<file path="config.mk">
export PLATFORM = ihp-sg13g2
export DESIGN_NAME = reg_file_mem
export DESIGN_NICKNAME = d
export VERILOG_FILES = /design/src/rtl/mem_pkg.sv /design/src/rtl/clear_sequencer.sv /design/src/rtl/reg_file_mem.sv
export SDC_FILE = /design/constraint.sdc
export NUM_CORES = 1
export LEC_CHECK = 0
export BUFFER_PORTS_ARGS = -buffer_cell sg13g2_buf_2
export CELL_PAD_IN_SITES_DETAIL_PLACEMENT = 1
export CELL_PAD_IN_SITES_GLOBAL_PLACEMENT = 2
export CORE_ASPECT_RATIO = 0.6
export CORE_MARGIN = 20
export CORE_UTILIZATION = 42
export DETAILED_ROUTE_END_ITERATION = 8
export HOLD_SLACK_MARGIN = 0.06
export PLACE_DENSITY_LB_ADDON = 0.1
export SETUP_SLACK_MARGIN = 0.2
export SYNTH_ARGS = -nofsm -noshare
export SYNTH_HDL_FRONTEND = slang
export SYNTH_SLANG_ARGS = --single-unit
</file>
<file path="constraint.sdc">
create_clock -name clk -period 1.62 [get_ports clk]
set_input_delay 0.162 -clock clk [delete_from_list [all_inputs] [get_ports clk]]
set_output_delay 0.162 -clock clk [all_outputs]
set_load 0.01 [all_outputs]
</file>
<file path="src/rtl/mem_pkg.sv">
// Shared definitions for the register-file memory: sweep controller states
// and default geometry.
package mem_pkg;

  typedef enum logic {
    IDLE  = 1'b0,
    CLEAR = 1'b1
  } state_e;

  localparam int DEF_DATA_W = 8;
  localparam int DEF_DEPTH  = 4;

endpackage

</file>
<file path="src/rtl/clear_sequencer.sv">
// Zero-sweep controller: walks an index over every word, one per cycle,
// raising zero_we and busy for exactly DEPTH cycles after a clear request.
module clear_sequencer
  import mem_pkg::*;
#(
  parameter  int DEPTH  = DEF_DEPTH,
  localparam int ADDR_W = $clog2(DEPTH)
) (
  input  logic              clk,
  input  logic              reset,
  input  logic              clear,
  output logic              busy,
  output logic              zero_we,
  output logic [ADDR_W-1:0] zero_idx
);

  localparam logic [ADDR_W-1:0] LAST_IDX = ADDR_W'(DEPTH - 1);

  state_e            state_q, state_d;
  logic [ADDR_W-1:0] idx_q, idx_d;

  always_comb begin
    state_d = state_q;
    idx_d   = idx_q;
    zero_we = 1'b0;
    case (state_q)
      IDLE: begin
        if (clear) begin
          state_d = CLEAR;
          idx_d   = '0;
        end
      end
      CLEAR: begin
        // clear is deliberately not looked at here, so a sweep never restarts
        zero_we = 1'b1;
        if (idx_q == LAST_IDX) begin
          state_d = IDLE;
          idx_d   = '0;
        end else begin
          idx_d = idx_q + 1'b1;
        end
      end
      default: begin
        state_d = IDLE;
        idx_d   = '0;
      end
    endcase
  end

  always_ff @(posedge clk or posedge reset) begin
    if (reset) begin
      state_q <= IDLE;
      idx_q   <= '0;
    end else begin
      state_q <= state_d;
      idx_q   <= idx_d;
    end
  end

  assign busy     = (state_q == CLEAR);
  assign zero_idx = idx_q;

endmodule

</file>
<file path="src/rtl/reg_file_mem.sv">
// Small register-file memory with one write port, a registered read port
// (write-through bypass) and a multi-cycle clear sweep.
module reg_file_mem
  import mem_pkg::*;
#(
  parameter  int DATA_W = DEF_DATA_W,
  parameter  int DEPTH  = DEF_DEPTH,
  localparam int ADDR_W = $clog2(DEPTH)
) (
  input  logic              clk,
  input  logic              reset,
  input  logic [DATA_W-1:0] data,
  input  logic              store,
  input  logic [ADDR_W-1:0] addr,
  input  logic              rd_en,
  input  logic [ADDR_W-1:0] rd_addr,
  input  logic              clear,
  output logic [DATA_W-1:0] rd_data,
  output logic              rd_valid,
  output logic              busy
);

  logic [DATA_W-1:0] mem_q [DEPTH];
  logic [DATA_W-1:0] mem_d [DEPTH];
  logic [DATA_W-1:0] rd_data_q, rd_data_d;
  logic              rd_valid_q, rd_valid_d;
  logic              seq_busy;
  logic              zero_we;
  logic [ADDR_W-1:0] zero_idx;
  logic              wr_acc;

  clear_sequencer #(.DEPTH(DEPTH)) u_clear_seq (
    .clk      (clk),
    .reset    (reset),
    .clear    (clear),
    .busy     (seq_busy),
    .zero_we  (zero_we),
    .zero_idx (zero_idx)
  );

  // A clear request in IDLE takes priority over a coincident store.
  assign wr_acc = store & ~seq_busy & ~clear;

  always_comb begin
    mem_d = mem_q;
    if (zero_we) begin
      mem_d[zero_idx] = '0;
    end
    if (wr_acc) begin
      mem_d[addr] = data;
    end
    rd_valid_d = rd_en;
    // Reading the next-state array gives both write bypass and zero-on-sweep.
    rd_data_d  = rd_en ? mem_d[rd_addr] : rd_data_q;
  end

  always_ff @(posedge clk or posedge reset) begin
    if (reset) begin
      for (int i = 0; i < DEPTH; i++) begin
        mem_q[i] <= '0;
      end
      rd_data_q  <= '0;
      rd_valid_q <= 1'b0;
    end else begin
      mem_q      <= mem_d;
      rd_data_q  <= rd_data_d;
      rd_valid_q <= rd_valid_d;
    end
  end

  assign rd_data  = rd_data_q;
  assign rd_valid = rd_valid_q;
  assign busy     = seq_busy;

endmodule

</file>
==> out/results.txt, run 1 <==
Xor/xnor cell area share of the yosys netlist - 0.712%
Global route overflow - 0
Layout Cells excl Fill - 294
Number of global-route vias before repair - 2066
Post-CTS Resized - 0
Die area - 19400 µm²
Yosys Warn Count - 1
WHS Endpoint - u_clear_seq.zero_idx[1]
WP data required - 1.72 ns
Most common cell in the netlist - dfrbpq_1
Initial antenna violation count - 0
IO buf count - 26
Crit path capture type - register
Pwr dens - 619 nW/µm²
P_leak - 282 nW
Status - completed
Register area share after synthesis - 52.9%
Ratio of cells with drive above 1 in the final layout - 14.3%
TAP cells - 0
Max VDD drop - 5.60 mV
Critical path class - reg -> reg
Cell area after synthesis - 4080 µm²
Root Driver - buf_4
# diodes - 0
Synth area leaders - dfrbpq_1 (53%), o21ai_1 (7.3%), nand2_1 (4.8%), nand3_1 (4.2%), nand2b_1 (4.0%)
Final WL - 8.52 mm
Dpl cells - 276
R2R Path End - rd_data[3]
Rel. slew slack - 84.9%
Clock Latency Late Sink - 0.23 ns
Distinct cells, synth - 23
Mux cell area share after synthesis - 3.56%
Max-fanout violation count - 0
Site row count - 19
Remaining antenna violation count after routing - 0
TritonCTS clock tree - built
Synthesis-stage register bit count - 44
Area leader, netlist - dfrbpq_1
DR iter-0 viols - 63
WP data arrival - 1.39 ns
RSZ-0062 raised after global routing - false
Critical-path cell list - buf_1 -> nand2b_1 -> buf_1 -> o21ai_1 -> o21ai_1 -> a221oi_1 -> a22oi_1
Fin crit share - 79.5%
First-pass GRT wire length - 13.3 mm
Crit path max-delay cell type - a221oi_1
CP startpoint kind - register
DR pass1 iterations - 4
Slew Viols, Final - 0
Hold Path Class - in -> reg
Die height - 116 µm
Largest family of logic cells by synthesized area - simple AND/OR/NAND/NOR gates
GRT Util Overall - 6.07%
Reg-to-reg slack, setup - 0.33 ns
Slew @ Worst Pin - 0.380 ns
Top Ports - 27
Top-area cell type share of the netlist area - 52.9%
R2r worst-path depth - 7
Initial Util - 44.8%
Routed len/inst - 29.0 µm
Post-synthesis compound-gate area fraction - 12.3%
Die width - 167 µm
CTS sink count - 44
Area Growth Syn to Fin - 10.7%
R2r startpoint - u_clear_seq.busy
Largest net degree at the start of global routing - 9
Top cells by count, synth - dfrbpq_1 (44), o21ai_1 (33), nand2_1 (27)
Hold path start - clear
CTS clock-pin slew for the worst setup and hold paths - 0.05 ns
Fin Clk Skew - 0.00627 ns
Setup_tns - 0 ns
GP Congestion - 0.499
Final setup fails - 0
Max_cap viols - 0
Slowest stage delay, CP - 0.21 ns
CP max FO - 8
Via/cell ratio - 6.19
TritonCTS Buffers - 9
Syn_nets - 256
FMAX - 777 MHz
CTS max path bufs - 2
Hold violation count in the final report - 0
H-Tree Depth - 3
Avg Synthesized Cell Area - 17.1 µm²
Commonest register cell after synthesis - dfrbpq_1
Post-synthesis cell count - 239
Nets - 309
Vias - 1821
Simple-gate share of the synthesized area - 22.4%
Min Tclk post-route - 1.29 ns
DRC - 0
HPWL Detailed - 6.55 mm
Core Region - 9100 µm²
Hold depth - 2
[worst max-delay path by stage]
stage | startpoint | cells past startpoint | endpoint
after global placement | u_clear_seq.busy | 7 | rd_data[3]
after global routing | u_clear_seq.busy | 7 | rd_data[6]
after CTS | u_clear_seq.busy | 7 | rd_data[7]
after floorplan | reset | 1 | mem_q[0]
final | u_clear_seq.busy | 7 | rd_data[3]
after detailed placement | u_clear_seq.busy | 7 | rd_data[3]
[worst max-delay path, delay by kind of cell, from the launching register on]
kind / cells / cell delay, ns
buffers and inverters: 2 / 0.33
AO/OA/AOI/OAI: 4 / 0.53
flip-flops: 1 / 0.19
AND/OR/NAND/NOR: 1 / 0.11
[power by group]
part | total (mW) | internal [mW] | switching (mW)
registers | 1.80 | 1.74 | 0.0570
logic | 0.527 | 0.207 | 0.319
clock network | 0.468 | 0.212 | 0.256
total | 2.79 | 2.16 | 0.632
[sequential cells by signal, indices dropped and copies added, names as in the netlist]
| register | flops |
|---|---|
| rd_valid | 1 |
| u_clear_seq.zero_idx | 2 |
| u_clear_seq.busy | 1 |
| mem_q | 32 |
| rd_data | 8 |
[routing by layer]
| layer | share of wire [%] | track usage [%] | routed length (µm) | vias up |
|---|---|---|---|---|
| Metal2 | 45 | 12.2 | 3870 | 850 |
| Metal3 | 54 | 12.0 | 4640 | 2 |
| Metal5 | 0 | 0 | 0 | - |
| Metal4 | 0.035 | 0 | 3 | 0 |
| Metal1 | - | - | - | 969 |
[through the flow]
stage               hold WS (ns)  area, µm²  power [mW]  setup slack, ns  util [%]
floorplan                  0.194       4080        2.16            0.482         -
CTS                        0.103       4470        2.81            0.221      49.2
global placement           0.262       4310        2.34            0.203      47.3
global route              0.0890       4510        2.92            0.229      49.6
detailed placement         0.264       4310        2.35            0.254      47.3
finish                     0.106       4510        2.79            0.332      49.6
[cell families after synthesis]
family,Yosys count
buffers and inverters,37
AOI/OAI and AO/OA,49
DFF,44
xor gates and xnor gates,2
and+or+nand+nor,99
muxes,8
[cell type report]
cell class | count | area [µm²]
inverter | 18 | 98.0
sequential | 44 | 2160
fill | 625 | 4590
multi-input combinational | 158 | 1590
clock buffer | 9 | 131
timing repair buffer | 61 | 513
clock inverter | 4 | 21.8
[repair_timing]
action,4_1_cts,5_1_grt
setup buffers,0,4
hold buffers,1,0
endpoints found under the hold margin,1,0
setup endpoints to repair,0,11
[layout by cell type, fill, tap and decap left out]
| master | n |
|---|---|
| nor2b_2 | 1 |
| inv_1 | 22 |
| buf_1 | 29 |
| nand2b_1 | 18 |
| xnor2_1 | 1 |
| nor3_2 | 1 |
| nand2_1 | 27 |
| o21ai_1 | 33 |
| a22oi_1 | 8 |
| nand4_1 | 9 |
| buf_2 | 30 |
| nor2b_1 | 2 |
| and2_1 | 9 |
| nor2_1 | 2 |
| nand3_1 | 19 |
| mux2_1 | 8 |
| and4_1 | 1 |
| dfrbpq_1 | 44 |
| a221oi_1 | 8 |
| dlygate4sd3_1 | 1 |
| nand3b_1 | 10 |
| buf_4 | 10 |
| xor2_1 | 1 |
No activity file was read; power rests on OpenSTA's default activity.
==> run 2, diff against run 1 <==
- CORE_UTILIZATION: 42 -> 35
- clock period: 1.62 -> 1.1 ns (I/O delays scaled with it)
==> out/results.txt, run 2 (synthesis gave the netlist of run 1 again) <==
Status - finished, violations left
Failing checks - negative setup slack
TAP cells - 0
Final WL - 9.11 mm
Fin Clk Skew - 0.00253 ns
CP max FO - 8
WP buf/inv - 3
Most common cell after layout, fill and taps aside - buf_1
Multi-input gate area - 1610 µm²
Remaining antenna violation count after routing - 0
Max VDD drop - 7.00 mV
Biggest register - mem_q
Nets - 346
Most common cell on crit path - buf_1
Ratio of cells with drive above 1 in the final layout - 21.9%
CP delay by family, top - compound AO/OA/AOI/OAI gates
CTS max path bufs - 2
Site row count - 21
GP Congestion - 0.499
Die height - 124 µm
Hold violation count in the final report - 0
IO buf count - 26
Final core occ - 47.0%
WP data required - 1.15 ns
Hold depth - 2
TritonCTS clock tree - built
Crit path to - rd_data[5]
Via/cell ratio - 5.99
Layout Cells excl Fill - 334
Critical-path cell list - buf_1 -> nor3_2 -> buf_1 -> and2_1 -> buf_8 -> o21ai_1 -> a221oi_1 -> a22oi_1
Global route overflow - 0
Max-fanout violation count - 0
Hold Worst Slack - 0.117 ns
Clock Latency Late Sink - 0.18 ns
Pwr Total - 4.78 mW
# diodes - 0
Root Driver - buf_8
CP Depth - 8
Number of global-route vias before repair - 2216
Pwr dens - 924 nW/µm²
R2r worst-path depth - 8
Routed len/inst - 27.3 µm
Die width - 179 µm
Rel. slew slack - 84.8%
R2r startpoint - u_clear_seq.busy
Area Growth Syn to Fin - 27.0%
Initial antenna violation count - 0
Slowest stage delay, CP - 0.20 ns
Initial Util - 37.0%
First-pass GRT wire length - 14.3 mm
Largest register FFs - 32
Register area - 2160 µm²
Min Tclk post-route - 1.15 ns
H-Tree Depth - 3
CTS clock-pin slew for the worst setup and hold paths - 0.03 ns
Vias - 2002
Dpl cells - 298
Die area - 22200 µm²
P_leak - 367 nW
Crit path capture type - register
DR pass1 iterations - 4
DRC - 0
Crit path max-delay cell type - dfrbpq_2
Top Ports - 27
CTS sink count - 44
Fin worst setup slack - -0.0512 ns
Final setup fails - 8
DR iter-0 viols - 107
Critical path class - reg -> reg
GRT Util Overall - 5.77%
Fill cell count - 760
Max_cap viols - 0
R2R Path End - rd_data[5]
Hold Path Class - in -> reg
FMAX - 869 MHz
Core Region - 11000 µm²
TritonCTS Buffers - 9
Slew @ Worst Pin - 0.381 ns
Fin crit share - 105%
Largest net degree at the start of global routing - 9
CP startpoint kind - register
Slew Viols, Final - 0
HPWL Detailed - 6.97 mm
RSZ-0062 raised after global routing - true
Most frequent cells in the layout - buf_1 (44), dfrbpq_1 (43), buf_2 (39)
Reg-to-reg slack, setup - -0.05 ns
Critical path origin - u_clear_seq.busy
WP data arrival - 1.20 ns
## run 2: worst min path at each step
stage | from | end | slack [ns]
after floorplan | rd_en | rd_valid | 0.14
after global placement | rd_en | rd_valid | 0.21
after detailed placement | rd_en | rd_valid | 0.21
after CTS | clear | u_clear_seq.zero_idx[1] | 0.11
after global routing | clear | u_clear_seq.zero_idx[1] | 0.11
final | clear | u_clear_seq.zero_idx[1] | 0.12
## run 2: cell type report
| cell class | instances | area share [%] |
|---|---|---|
| sequential | 44 | 41.7 |
| multi-input combinational | 158 | 31.1 |
| timing repair buffer | 98 | 20.4 |
| clock buffer | 12 | 4.52 |
| inverter | 18 | 1.93 |
| clock inverter | 4 | 0.421 |
## run 2: metal layers
metal   track usage, %  up-vias  wire, µm
Metal5               0        -         0
Metal4               0        0        58
Metal3            11.2       18      4750
Metal2            11.9      938      4290
Metal1               -     1046         -
## run 2: per-stage QoR
step | setup TNS, ns | cell area [µm²] | setup WS (ns)
after floorplan | 0 | 4080 | 0.0458
after global placement | -0.0854 | 4600 | -0.0321
after detailed placement | -0.149 | 4600 | -0.0441
after CTS | -0.0182 | 5060 | -0.00561
after global routing | -0.891 | 5170 | -0.115
final | -0.213 | 5170 | -0.0512
## run 2: power by group
part | total (mW) | switching, mW | internal [mW]
sequential | 2.66 | 0.0786 | 2.58
combinational | 1.05 | 0.538 | 0.510
clock | 1.08 | 0.432 | 0.643
total | 4.78 | 1.05 | 3.73
## run 2: timing repair
item                                    CTS  global route
cloned                                    0             0
endpoints found under the setup margin   32            33
resized for setup                        17             9
hold buffers                              1             0
endpoints found under the hold margin     1             0
setup buffers                            13             6
pin swaps                                 7            11
## run 2: worst register-to-register path: cells and delay by family (launching register included)
| family | cells | stage delay (ns) |
|---|---|---|
| simple gates | 2 | 0.22 |
| buf+inv | 3 | 0.27 |
| flops | 1 | 0.20 |
| compound gates | 3 | 0.36 |
==> run 3, diff against run 2 <==
- ABC_AREA: default -> 1
- CORE_UTILIZATION: 35 -> 34
==> out/results.txt, run 3 <==
Status - finished, violations left
Failing checks - negative setup slack
Max_cap viols - 0
Cell area after synthesis - 4270 µm²
IO buf count - 26
Fin Clk Skew - 0.00304 ns
R2r worst-path depth - 10
Global route overflow - 0
Synthesis-stage register bit count - 44
Die width - 185 µm
WHS Endpoint - mem_q[16]
Nets - 454
Pwr dens - 826 nW/µm²
Yosys Warn Count - 1
Setup_tns - -0.432 ns
Core Region - 12000 µm²
Area Growth Syn to Fin - 40.0%
DR iter-0 viols - 65
Max-fanout violation count - 0
Dpl cells - 403
Synth area leaders - dfrbpq_1 (51%), nand2_1 (18%), nand3_1 (10%), nand4_1 (6.9%), nor2b_1 (6.8%)
Post-place instance area - 5290 µm²
Layout Cells excl Fill - 439
Syn_nets - 313
CTS max path bufs - 2
TritonCTS clock tree - built
TritonCTS Buffers - 9
Fill cell count - 871
Top Ports - 27
Slew @ Worst Pin - 0.242 ns
Critical path class - reg -> reg
Fin worst setup slack - -0.0878 ns
Remaining antenna violation count after routing - 0
Final setup fails - 8
Post-synthesis cell count - 296
Hold depth - 4
Site row count - 22
GRT Util Overall - 6.94%
Top-area cell type share of the netlist area - 50.5%
Biggest register - mem_q
CP max FO - 6
P_leak - 368 nW
Pwr Total - 4.93 mW
Routed len/inst - 26.6 µm
Initial antenna violation count - 0
# diodes - 0
Most common cell in the netlist - nand2_1
FMAX - 842 MHz
Most frequent cells in the layout - buf_1 (86), nand2_1 (74), nand3_1 (49)
CTS sink count - 44
Most common cell after layout, fill and taps aside - buf_1
Largest register FFs - 32
Max VDD drop - 7.15 mV
Register area share after synthesis - 50.5%
Root Driver - buf_8
Slew Viols, Final - 0
Rel. slew slack - 90.3%
Area leader, netlist - dfrbpq_1
R2r startpoint - u_clear_seq.busy
H-Tree Depth - 3
Clock Latency Late Sink - 0.17 ns
RSZ-0062 raised after global routing - true
Initial Util - 35.6%
WP data arrival - 1.24 ns
Final WL - 11.7 mm
GP Congestion - 0.492
Number of global-route vias before repair - 2815
Commonest register cell after synthesis - dfrbpq_1
Hold path start - data[0]
Reg-to-reg slack, setup - -0.09 ns
Crit path capture type - register
Largest net degree at the start of global routing - 9
WP data required - 1.16 ns
Top cells by count, synth - nand2_1 (106), nand3_1 (49), dfrbpq_1 (44)
Fin crit share - 108%
Final Instance Area - 5970 µm²
TAP cells - 0
Ratio of cells with drive above 1 in the final layout - 25.1%
Distinct cells, synth - 14
Hold Path Class - in -> reg
DRC - 0
CP startpoint kind - register
R2R Path End - rd_data[1]
Hold violation count in the final report - 0
Via/cell ratio - 5.67
Die area - 23400 µm²
Vias - 2487
HPWL Detailed - 8.96 mm
First-pass GRT wire length - 18.2 mm
Die height - 127 µm
Min Tclk post-route - 1.19 ns
Avg Synthesized Cell Area - 14.4 µm²
DR pass1 iterations - 4
CTS clock-pin slew for the worst setup and hold paths - 0.03 ns
run 3: cell types whose count changed in the layout (fill, tap and decap cells not counted), moves of 10 or more:
cell	before	now
nand2_1	26	74
buf_1	44	86
o21ai_1	33	1
nand2_2	1	32
nor2b_1	1	32
nand3_1	19	49
nand4_1	9	27
nand2b_1	17	0
nand3b_1	10	0
run 3: metrics by stage:
stage | worst slack [ns] | util, % | hold slack (ns)
2_1_floorplan | 0.0774 | - | 0.142
3_3_place_gp | -0.111 | 44.2 | 0.212
3_5_place_dp | -0.124 | 44.2 | 0.215
4_1_cts | -0.0696 | 48.9 | 0.170
5_1_grt | -0.165 | 49.9 | 0.192
6_report | -0.0878 | 49.9 | 0.192
run 3: layout make-up:
cell class / instances / area, µm² / area share [%]
inverter: 11 / 67.1 / 1.12
sequential: 44 / 2160 / 36.1
multi-input combinational: 225 / 2040 / 34.2
clock buffer: 9 / 212 / 3.55
clock inverter: 4 / 21.8 / 0.365
timing repair buffer: 146 / 1470 / 24.7
run 3: logic make-up after synthesis:
kind of cell	synth area share, %
and+or+nand+nor	44.4
DFF	50.5
buffers and inverters	4.42
AOI/OAI and AO/OA	0.638
run 3: layer usage:
metal,vias to the layer above,routed length (µm),track usage [%]
Metal4,4,116,0
Metal2,1143,5530,15.0
Metal1,1305,-,-
Metal3,35,6020,12.9
Metal5,-,27,0
run 3: how the worst max path moves through the flow:
stage                      end  slack, ns             start
finish              rd_data[1]      -0.09  u_clear_seq.busy
global route        rd_data[5]      -0.17  u_clear_seq.busy
CTS                 rd_data[2]      -0.07  u_clear_seq.busy
detailed placement  rd_data[2]      -0.12  u_clear_seq.busy
global placement    rd_data[2]      -0.11  u_clear_seq.busy
floorplan           rd_data[6]       0.08  u_clear_seq.busy
run 3: power breakdown:
part | total [mW] | internal [mW] | switching (mW)
clock network | 1.06 | 0.613 | 0.450
registers | 2.60 | 2.54 | 0.0571
logic | 1.27 | 0.618 | 0.653
total | 4.93 | 3.77 | 1.16
run 3: worst max-delay path: stages, from the launching register on:
cell and delay, ns:
dfrbpq_2 0.20, nor3_2 0.10, buf_8 0.11, buf_16 0.08
buf_8 0.06, nand4_1 0.16, nand3_1 0.09, nand3_1 0.10
nand2_2 0.07, nand2_1 0.06, nand2_1 0.04
run 3: what timing repair did:
action	CTS	global route
gates resized for setup	32	17
hold endpoints to repair	1	0
pin swaps	26	18
endpoints found under the setup margin	32	39
setup buffers	20	2
hold buffers	1	0
